**config.mk**
```make
export PLATFORM = ihp-sg13g2
export DESIGN_NAME = tl_ul_mem_arbiter
export DESIGN_NICKNAME = d
export VERILOG_FILES = /design/src/rtl/tl_ul_mem_arbiter.sv
export SDC_FILE = /design/constraint.sdc
export NUM_CORES = 1
export LEC_CHECK = 0
export BUFFER_PORTS_ARGS = -buffer_cell sg13g2_buf_2
export CAP_MARGIN = 25
export CORE_UTILIZATION = 48
export DETAILED_ROUTE_END_ITERATION = 8
export GPL_ROUTABILITY_DRIVEN = 0
export HOLD_SLACK_MARGIN = 0.06
export PLACE_DENSITY = 0.95
export SYNTH_ARGS = -nofsm -noshare
export SYNTH_HDL_FRONTEND = slang
export SYNTH_SLANG_ARGS = --single-unit
```
**constraint.sdc**
```tcl
create_clock -name clk -period 1.3 [get_ports clk]
set_input_delay 0.065 -clock clk [delete_from_list [all_inputs] [get_ports clk]]
set_output_delay 0.065 -clock clk [all_outputs]
set_load 0.03 [all_outputs]
```
**src/rtl/tl_ul_mem_arbiter.sv**
```systemverilog
// Two-host to one-device TileLink-UL A/D arbiter: round-robin grant, a single
// outstanding transaction, registered device A-phase, D response steered back to the granted host.
module tl_ul_mem_arbiter #(
  parameter int unsigned AW = 12,
  parameter int unsigned DW = 32
) (
  input  logic            clk,
  input  logic            reset,

  input  logic            h0_a_valid_i,
  output logic            h0_a_ready_o,
  input  logic [2:0]      h0_a_opcode_i,
  input  logic [AW-1:0]   h0_a_address_i,
  input  logic [DW-1:0]   h0_a_data_i,
  input  logic [1:0]      h0_a_size_i,
  input  logic [DW/8-1:0] h0_a_mask_i,
  output logic            h0_d_valid_o,
  input  logic            h0_d_ready_i,
  output logic [2:0]      h0_d_opcode_o,
  output logic [1:0]      h0_d_size_o,
  output logic [DW-1:0]   h0_d_data_o,

  input  logic            h1_a_valid_i,
  output logic            h1_a_ready_o,
  input  logic [2:0]      h1_a_opcode_i,
  input  logic [AW-1:0]   h1_a_address_i,
  input  logic [DW-1:0]   h1_a_data_i,
  input  logic [1:0]      h1_a_size_i,
  input  logic [DW/8-1:0] h1_a_mask_i,
  output logic            h1_d_valid_o,
  input  logic            h1_d_ready_i,
  output logic [2:0]      h1_d_opcode_o,
  output logic [1:0]      h1_d_size_o,
  output logic [DW-1:0]   h1_d_data_o,

  output logic            dev_a_valid_o,
  input  logic            dev_a_ready_i,
  output logic [2:0]      dev_a_opcode_o,
  output logic [AW-1:0]   dev_a_address_o,
  output logic [DW-1:0]   dev_a_data_o,
  output logic [1:0]      dev_a_size_o,
  output logic [DW/8-1:0] dev_a_mask_o,

  input  logic            dev_d_valid_i,
  output logic            dev_d_ready_o,
  input  logic [2:0]      dev_d_opcode_i,
  input  logic [1:0]      dev_d_size_i,
  input  logic [DW-1:0]   dev_d_data_i
);

  localparam int unsigned MW = DW / 8;

  typedef enum logic [1:0] {
    IDLE   = 2'd0,
    ISSUE  = 2'd1,
    WAIT_D = 2'd2
  } state_e;

  typedef struct packed {
    logic [2:0]    opcode;
    logic [AW-1:0] address;
    logic [DW-1:0] data;
    logic [1:0]    size;
    logic [MW-1:0] mask;
  } req_t;

  state_e state_q;
  logic   grant_q;
  logic   rr_last_q;
  logic   dev_a_valid_q;
  req_t   req_q;

  req_t   h0_req;
  req_t   h1_req;
  logic   in_idle;
  logic   in_wait;
  logic   winner;
  logic   accept;
  logic   h0_sel;
  logic   h1_sel;
  logic   d_done;

  assign h0_req = {h0_a_opcode_i, h0_a_address_i, h0_a_data_i, h0_a_size_i, h0_a_mask_i};
  assign h1_req = {h1_a_opcode_i, h1_a_address_i, h1_a_data_i, h1_a_size_i, h1_a_mask_i};

  // Every combinational output is qualified by reset so the ports read 0 the
  // moment reset is asserted, not just after the state register settles.
  assign in_idle = reset & (state_q == IDLE);
  assign in_wait = reset & (state_q == WAIT_D);

  // Sole requester wins; on a tie the host that was not served last wins.
  assign winner = (h0_a_valid_i & h1_a_valid_i) ? ~rr_last_q : h1_a_valid_i;

  assign h0_a_ready_o = in_idle & h0_a_valid_i & ~winner;
  assign h1_a_ready_o = in_idle & h1_a_valid_i &  winner;
  assign accept       = h0_a_ready_o | h1_a_ready_o;

  // D channel is a pure pass-through to the granted host while waiting.
  assign h0_sel = in_wait & ~grant_q;
  assign h1_sel = in_wait &  grant_q;

  assign h0_d_valid_o  = h0_sel & dev_d_valid_i;
  assign h0_d_opcode_o = h0_sel ? dev_d_opcode_i : 3'd0;
  assign h0_d_size_o   = h0_sel ? dev_d_size_i   : 2'd0;
  assign h0_d_data_o   = h0_sel ? dev_d_data_i   : DW'(0);

  assign h1_d_valid_o  = h1_sel & dev_d_valid_i;
  assign h1_d_opcode_o = h1_sel ? dev_d_opcode_i : 3'd0;
  assign h1_d_size_o   = h1_sel ? dev_d_size_i   : 2'd0;
  assign h1_d_data_o   = h1_sel ? dev_d_data_i   : DW'(0);

  assign dev_d_ready_o = (h0_sel & h0_d_ready_i) | (h1_sel & h1_d_ready_i);
  assign d_done        = dev_d_valid_i & dev_d_ready_o;

  assign dev_a_valid_o   = dev_a_valid_q;
  assign dev_a_opcode_o  = req_q.opcode;
  assign dev_a_address_o = req_q.address;
  assign dev_a_data_o    = req_q.data;
  assign dev_a_size_o    = req_q.size;
  assign dev_a_mask_o    = req_q.mask;

  // Transaction sequencer: capture request, present it to the device, await response.
  always_ff @(posedge clk or negedge reset) begin
    if (!reset) begin
      state_q       <= IDLE;
      grant_q       <= 1'b0;
      rr_last_q     <= 1'b1;
      dev_a_valid_q <= 1'b0;
      req_q         <= '0;
    end else begin
      case (state_q)
        IDLE: begin
          if (accept) begin
            req_q         <= winner ? h1_req : h0_req;
            grant_q       <= winner;
            dev_a_valid_q <= 1'b1;
            state_q       <= ISSUE;
          end
        end
        ISSUE: begin
          if (dev_a_ready_i) begin
            dev_a_valid_q <= 1'b0;
            state_q       <= WAIT_D;
          end
        end
        WAIT_D: begin
          if (d_done) begin
            rr_last_q <= grant_q;
            state_q   <= IDLE;
          end
        end
        default: begin
          dev_a_valid_q <= 1'b0;
          state_q       <= IDLE;
        end
      endcase
    end
  end

endmodule

```
==> flow_summary.ini, run 1 <==
[status]
status = finished with violations
failed_checks = fanout limit, setup timing

[global_routing]
wire_length_of_the_first_global_routing_pass_um = 46200
grt_antenna_before_repair = 0
first_global_vias = 5632
grt_start_max_net_pins = 17
grt-ovfl-total = 0
groute.usage.overall_pct = 17.7

[yosys]
syn-instance-count = 481
synth_largest_type_area_fraction_pct = 41.1
synth.avg_cell_area_um2 = 14.4
post_synth_main_area_contributors = dfrbpq_1 41%, a221oi_1 11%, and2_1 9.8%, inv_1 8.8%, nor4_1 8.3%
yosysMostFrequentCell = inv_1
synth_seq_area_share_pct = 41.1
synth_common_cells = 112 x inv_1, 75 x and2_1, 58 x dfrbpq_1
ys.warnings.count = 1
yosysUniqueCellTypes = 25
syn-num-nets = 632
mapped_area_um2 = 6920
synth_largest_area_cell = dfrbpq_1
total_of_flip_flops_plus_latches_after_synthesis = 58
ys.flop_type = dfrbpq_1

[cells_and_area]
design.final.nets = 1090
ant_diodes = 0
syn_to_final_growth_pct = 91.9
final_layout_size_suffix_gt1_share_pct = 38.8
final_core_utilization_pct = 94.8

[worst_hold_path]
worst_hold_class = input pin to flip-flop
worst_hold_startpoint = h0_d_ready_i

[die]
effective_utilization_at_floorplan_pct = 49.4
coreArea_um2 = 14000
placement_rows = 31
dieHeight_um = 155
design.portCount = 284
die_area_um2 = 24000
die_w_um = 155
tap_cells = 0

[critical_path]
worstPathBufferInverterCount = 4
cp.depth = 6
cpMaxStageDelayCell = dfrbpq_1
cp-end-kind = output pin
cp_data_required_time_ns = 1.24
timing.reg2reg.worst_path_depth = 6
timing.critical_path.arrival_ns = 1.32
crit_path_end = h1_d_data_o[19]
timing.reg2reg.setup_slack_ns = -0.05
timing.critical_path.from = grant_q
critical_path.cell_chain = inv_1, nor2_2, buf_8, buf_2, and2_1, buf_8
worst_r2r_startpoint = state_q[1]
timing.critical_path.from_type = flip-flop
crit_top_cell = buf_8
timing.critical_path.slowest_cell_delay_ns = 0.27
worstPathMaxFanout = 6
cpLargestDelayFamily = buffers and inverters
critical_path.reg2reg.endpoint = dev_a_data_o[27]
path_class = flip-flop to output pin

[timing]
timing.fmax_mhz = 723
fanout_violations = 1
max_slew_margin_pct = 88.6
clock_skew_ns = 0.00477
setup_violations = 52
finalHoldViolCount = 0
final-max-slew-violation-count = 0
final_min_period_over_clock_period_pct = 106
tightest_slew_ns = 0.287
rsz0062_at_grt = true
layout_setup_ws_ns = -0.0822
final_critical_path_required_period_ns = 1.38

[clock_network]
clock_sink_count = 58
ctsRootBufferMaster = buf_4
clk_transition_reported_paths_ns = 0.03
tritoncts.num_buffers = 17
cts_buffer_depth = 2
tritoncts = built
insertion_delay_ns = 0.34
clock_tree.htree_level_count = 4

[placement]
buffer_ports.inserted = 283
place.detailed.hpwl_um = 19700
place_worst_setup_slack_ns = 0.0432

[power_and_ir_drop]
vdd.ir_drop.worst_mv = 14.3
leakagePower_uw = 0.260
powerDensity_nw_per_um2 = 738

[flow_run]
cap_viol_max_count = 0

[detailed_routing]
initialDrtViolationCount = 962
route.antenna.remaining_nets = 0
drcViolationCount = 0
detailroute.via_count = 6619
drt_pre_antenna_iters = 7
post_drt_via_cell_ratio = 7.02
routed_wire_length_um = 39400
post_drt_wl_per_cell_um = 41.8
-- per-layer routing --
metal,wire (um),track usage (%)
Metal2,18100,50.2
Metal3,13100,21.0
Metal4,8050,3.51
Metal5,174,0
-- registers in the layout (all words and copies together), names as in the netlist --
signal	flops
rr_last_q	1
state_q	2
dev_a_valid_o	1
dev_a_opcode_o	3
dev_a_data_o	32
dev_a_size_o	2
dev_a_mask_o	4
dev_a_address_o	12
grant_q	1
-- worst register-to-register path, stage by stage (launching register included) --
cell,delay (ns)
dfrbpq_2,0.20
buf_1,0.09
buf_2,0.14
buf_2,0.16
buf_1,0.19
nor4_1,0.31
a221oi_1,0.12
-- worst min-delay path by stage --
stage / cells past startpoint / end / slack (ns)
4_1_cts: 4 / grant_q / 0.08
2_1_floorplan: 0 / dev_a_address_o[0] / 0.16
3_3_place_gp: 3 / state_q[1] / 0.25
3_5_place_dp: 3 / dev_a_data_o[23] / 0.25
5_1_grt: 4 / rr_last_q / 0.05
6_report: 4 / rr_last_q / 0.06
-- metrics by stage --
step                      instances  setup TNS [ns]  hold WS, ns  total power [uW]  area, um2
after floorplan                 481               0        0.162              5760       6920
after global placement          798               0        0.246              6840       9460
after detailed placement        798               0        0.251              6990       9460
after CTS                       941          -0.220       0.0813              8850      12200
after global routing            943           -6.98       0.0478             10100      13300
final                           943           -2.20       0.0576              9800      13300
-- kinds of logic after synthesis --
logic type / synth area share [%]
AO/OA/AOI/OAI: 11.8
buffers and inverters: 18.0
flip-flops: 41.1
multiplexers: 0.262
AND/OR/NAND/NOR: 28.8
-- where the power goes --
| part | total, uW | internal (uW) | switching, uW |
|---|---|---|---|
| Clock | 1560 | 940 | 620 |
| Combinational | 4390 | 1830 | 2560 |
| Sequential | 3860 | 3450 | 408 |
-- final cells by class --
cell class	count	area (um2)
multi-input cells	264	2880
flip-flops and latches	58	2840
fillers	245	726
inverters	112	610
clock buffers	17	392
clock inverters	6	32.7
repair buffers	486	6520
-- timing repair --
action	4_1_cts	5_1_grt
hold buffers	112	0
pin swaps	18	51
setup endpoints to repair	74	93
endpoints found under the hold margin	61	0
setup buffers	9	3
gates resized for setup	62	160
-- layout by cell type (no fill, tap or decap) --
cell / synthesis / final
a221oi_1: 53 / 53
and2_1: 75 / 47
and2_2: 0 / 28
and4_1: 1 / 1
buf_1: 15 / 61
buf_16: 0 / 3
buf_2: 8 / 219
buf_4: 12 / 4
buf_8: 12 / 105
dfrbpq_1: 58 / 56
dfrbpq_2: 0 / 2
dlygate4sd3_1: 0 / 111
inv_1: 112 / 118
mux2_1: 1 / 1
nand2_1: 4 / 4
nand2b_1: 55 / 55
nand2b_2: 1 / 1
nand3_1: 1 / 1
nand3b_1: 2 / 2
nor2_1: 2 / 2
nor2_2: 2 / 2
nor2b_1: 3 / 3
nor3_1: 2 / 2
nor3_2: 1 / 1
nor4_1: 53 / 53
nor4_2: 1 / 1
o21ai_1: 5 / 5
or3_1: 1 / 1
or4_1: 1 / 1
Note: power is estimated with default switching activity, not from simulation.
==> run 2: changes to the inputs <==
--- a/config.mk
+++ b/config.mk
@@ -10,8 +10,10 @@
 export CORE_UTILIZATION = 48
 export DETAILED_ROUTE_END_ITERATION = 8
 export GPL_ROUTABILITY_DRIVEN = 0
+export GPL_TIMING_DRIVEN = 0
 export HOLD_SLACK_MARGIN = 0.06
 export PLACE_DENSITY = 0.95
+export SKIP_LAST_GASP = 1
 export SYNTH_ARGS = -nofsm -noshare
 export SYNTH_HDL_FRONTEND = slang
 export SYNTH_SLANG_ARGS = --single-unit
==> flow_summary.ini, run 2 <==
[status]
status = stopped before the end
lastStage = global routing
tool.error = [ERROR DPL-0038] Utilization greater than 100%, impossible to legalize

[yosys]
synth_largest_type_area_fraction_pct = 41.1
yosysMostFrequentCell = inv_1
total_of_flip_flops_plus_latches_after_synthesis = 58
syn-num-nets = 632
ys.flop_type = dfrbpq_1
ys.warnings.count = 1
synth_seq_area_share_pct = 41.1
synth.avg_cell_area_um2 = 14.4
post_synth_main_area_contributors = dfrbpq_1 41%, a221oi_1 11%, and2_1 9.8%, inv_1 8.8%, nor4_1 8.3%
syn-instance-count = 481
yosysUniqueCellTypes = 25
synth_largest_area_cell = dfrbpq_1
synth_common_cells = 112 x inv_1, 75 x and2_1, 58 x dfrbpq_1
mapped_area_um2 = 6920

[clock_network]
clock_sink_count = 58
cts_buffer_depth = 2
ctsRootBufferMaster = buf_4
tritoncts.num_buffers = 17
clock_tree.htree_level_count = 4

[timing]
worstEndpointType = primary output
worstEndpointGrtRepair = h0_d_data_o[9]

[die]
placement_rows = 31
design.portCount = 284
effective_utilization_at_floorplan_pct = 49.4
dieHeight_um = 155
die_w_um = 155

[placement]
place.detailed.hpwl_um = 20100
place_worst_setup_slack_ns = -0.612
placedCellCount = 818
buffer_ports.inserted = 283

[global_routing]
grt_start_max_net_pins = 17
## run 2: logic make-up after synthesis
kind of cell,count (synthesis),synth area share (%)
flops,58,41.1
compound gates,58,11.8
simple gates,205,28.8
mux,1,0.262
buf+inv,159,18.0
## run 2: per-stage QoR
step / hold slack [ns] / cell area [um2] / setup TNS, ns
after detailed placement: 0.248 / 9880 / -58.67
after floorplan: 0.162 / 6920 / 0
after CTS: 0.0819 / 13600 / -5.26
after global placement: 0.244 / 9490 / -33.47
## run 2: what timing repair did
action,in CTS
endpoints found under the setup margin,125
hold buffers,111
endpoints found under the hold margin,57
pin swaps,55
setup buffers,9
gates resized for setup,191
==> run 3: changes to the inputs <==
--- a/config.mk
+++ b/config.mk
@@ -7,12 +7,11 @@
 export LEC_CHECK = 0
 export BUFFER_PORTS_ARGS = -buffer_cell sg13g2_buf_2
 export CAP_MARGIN = 25
-export CORE_UTILIZATION = 48
+export CORE_UTILIZATION = 40
 export DETAILED_ROUTE_END_ITERATION = 8
 export GPL_ROUTABILITY_DRIVEN = 0
 export GPL_TIMING_DRIVEN = 0
-export HOLD_SLACK_MARGIN = 0.06
-export PLACE_DENSITY = 0.95
+export PLACE_DENSITY_LB_ADDON = 0.15
 export SKIP_LAST_GASP = 1
 export SYNTH_ARGS = -nofsm -noshare
 export SYNTH_HDL_FRONTEND = slang
==> flow_summary.ini, run 3 (synthesis results as in run 1) <==
[status]
status = finished with violations
failed_checks = fanout limit, setup timing

[global_routing]
grtUsagemetal3_pct = 17.8
grt_start_max_net_pins = 17
grt-ovfl-total = 0
first_global_vias = 5443
gr-usage-metal4_pct = 0.835
grt_antenna_before_repair = 0
groute.usage.overall_pct = 13.9
wire_length_of_the_first_global_routing_pass_um = 42900
grtUsagemetal2_pct = 40.0
busiest_layer = Metal2

[flow_run]
cap_viol_max_count = 0

[detailed_routing]
route.metal4.wl_um = 2090
post_drt_via_cell_ratio = 5.84
initialDrtViolationCount = 416
detailroute.via_count = 5479
routed_wire_length_um = 29500
route.antenna.remaining_nets = 0
wirelength_metal2_um = 16500
metal3_wirelength_um = 10900
drt_pre_antenna_iters = 5
post_drt_wl_per_cell_um = 31.5
drcViolationCount = 0

[timing]
clock_skew_ns = 0.00309
max_slew_margin_pct = 89.7
fanout_violations = 1
finalHoldViolCount = 0
final_min_period_over_clock_period_pct = 105
hold_slack_ns = 0.0139
tightest_slew_ns = 0.258
final-max-slew-violation-count = 0
layout_setup_ws_ns = -0.0634
final_critical_path_required_period_ns = 1.36
timing.fmax_mhz = 733
setup_violations = 55
rsz0062_at_grt = true

[critical_path]
cpMaxStageDelayCell = dfrbpq_2
timing.critical_path.from_type = flip-flop
timing.critical_path.arrival_ns = 1.30
timing.critical_path.slowest_cell_delay_ns = 0.18
path_class = flip-flop to output pin
cp-end-kind = output pin
cp_data_required_time_ns = 1.24
critical_path.cell_chain = nand3b_1, buf_2, nor2_2, buf_8, buf_16, buf_16, and2_2, buf_8
worstPathMaxFanout = 8
timing.reg2reg.setup_slack_ns = 0.07

[cells_and_area]
syn_to_final_growth_pct = 92.4
final_core_utilization_pct = 79.0
final_layout_size_suffix_gt1_share_pct = 41.6
layout.cells.most_common_list = 230 x buf_2, 118 x inv_1, 97 x buf_8
n_fill_cell = 619
largest_register_ffs = 32
design.final.nets = 1085
layout_commonest_cell = buf_2
final_cell_area_excluding_filler_cells_um2 = 13300
ant_diodes = 0

[clock_network]
insertion_delay_ns = 0.32
ctsRootBufferMaster = buf_4
clock_sink_count = 58
clk_transition_reported_paths_ns = 0.03
cts_buffer_depth = 2
clock_tree.htree_level_count = 4
tritoncts = built
tritoncts.num_buffers = 17

[placement]
dpl_cell_area_um2 = 9880
buffer_ports.inserted = 283
place_worst_setup_slack_ns = -0.426
place.detailed.hpwl_um = 19300

[die]
coreArea_um2 = 16800
effective_utilization_at_floorplan_pct = 41.1
die_area_um2 = 27700
dieHeight_um = 167
tap_cells = 0
design.portCount = 284
die_w_um = 167
placement_rows = 34

[power_and_ir_drop]
p_int_uw = 6310
net_switching_power_figure_uw = 3160
share_comb_of_total_power_pct = 44.8
powerDensity_nw_per_um2 = 711
share_seq_of_total_power_pct = 39.4
leakagePower_uw = 0.408
netSwitchingFraction_pct = 33.3
vdd.ir_drop.worst_mv = 18.8
power.share.clock_pct = 15.8

[worst_hold_path]
worst_hold_class = input pin to flip-flop
[run 3: cell type report]
cell class                      count  area [um2]  share of cell area (%)
Timing Repair Buffer              438        5870                    44.1
Clock buffer                       17         392                    2.94
Multi-Input combinational cell    264        2900                    21.8
Buffer                             43         666                    5.00
Inverter                          112         610                    4.58
Clock inverter                      6        32.7                   0.245
Sequential cell                    58        2840                    21.4
[run 3: final timing paths]
path	startpoint	endpoint	depth (start not counted)
setup / recovery	state_q[0]	h0_d_data_o[11]	8
hold / removal	h0_d_ready_i	rr_last_q	4
setup reg to reg	state_q[1]	dev_a_mask_o[1]	7
hold reg to reg	dev_a_address_o[4]	dev_a_address_o[4]	2
max in group asynchronous	reset	dev_a_address_o[7]	5
min in group asynchronous	reset	dev_a_data_o[17]	2
[run 3: layer usage]
layer | vias up | part of all wire, %
Metal1 | 2553 | -
Metal3 | 295 | 37
Metal2 | 2627 | 56
Metal5 | - | 0.10
Metal4 | 4 | 7.1
[run 3: metrics by stage]
stage	setup TNS, ns	std cells	total power, uW
finish	-1.88	938	9470
global placement	-40.52	764	7000
global route	-7.52	938	9870
CTS	-5.08	939	9310
floorplan	0	481	5760
detailed placement	-39.70	818	7170
[run 3: critical path, delay by kind of cell, from the launching register on]
family	cells	cell delay [ns]
AND/OR/NAND/NOR	3	0.32
flip-flops	1	0.18
buffers and inverters	5	0.46
[run 3: timing repair]
action	CTS	global route
setup endpoints to repair	115	115
hold endpoints to repair	57	2
setup buffers	14	3
hold buffers	86	2
pin swaps	67	8
gates resized for setup	182	46
[run 3: power groups by stage]
stage	clock, uW	combinational (uW)	sequential, uW
after floorplan	0	1380	4380
after global placement	0	3300	3700
after detailed placement	0	3460	3710
after CTS	1530	4090	3700
after global routing	1600	4470	3790
final	1500	4240	3730
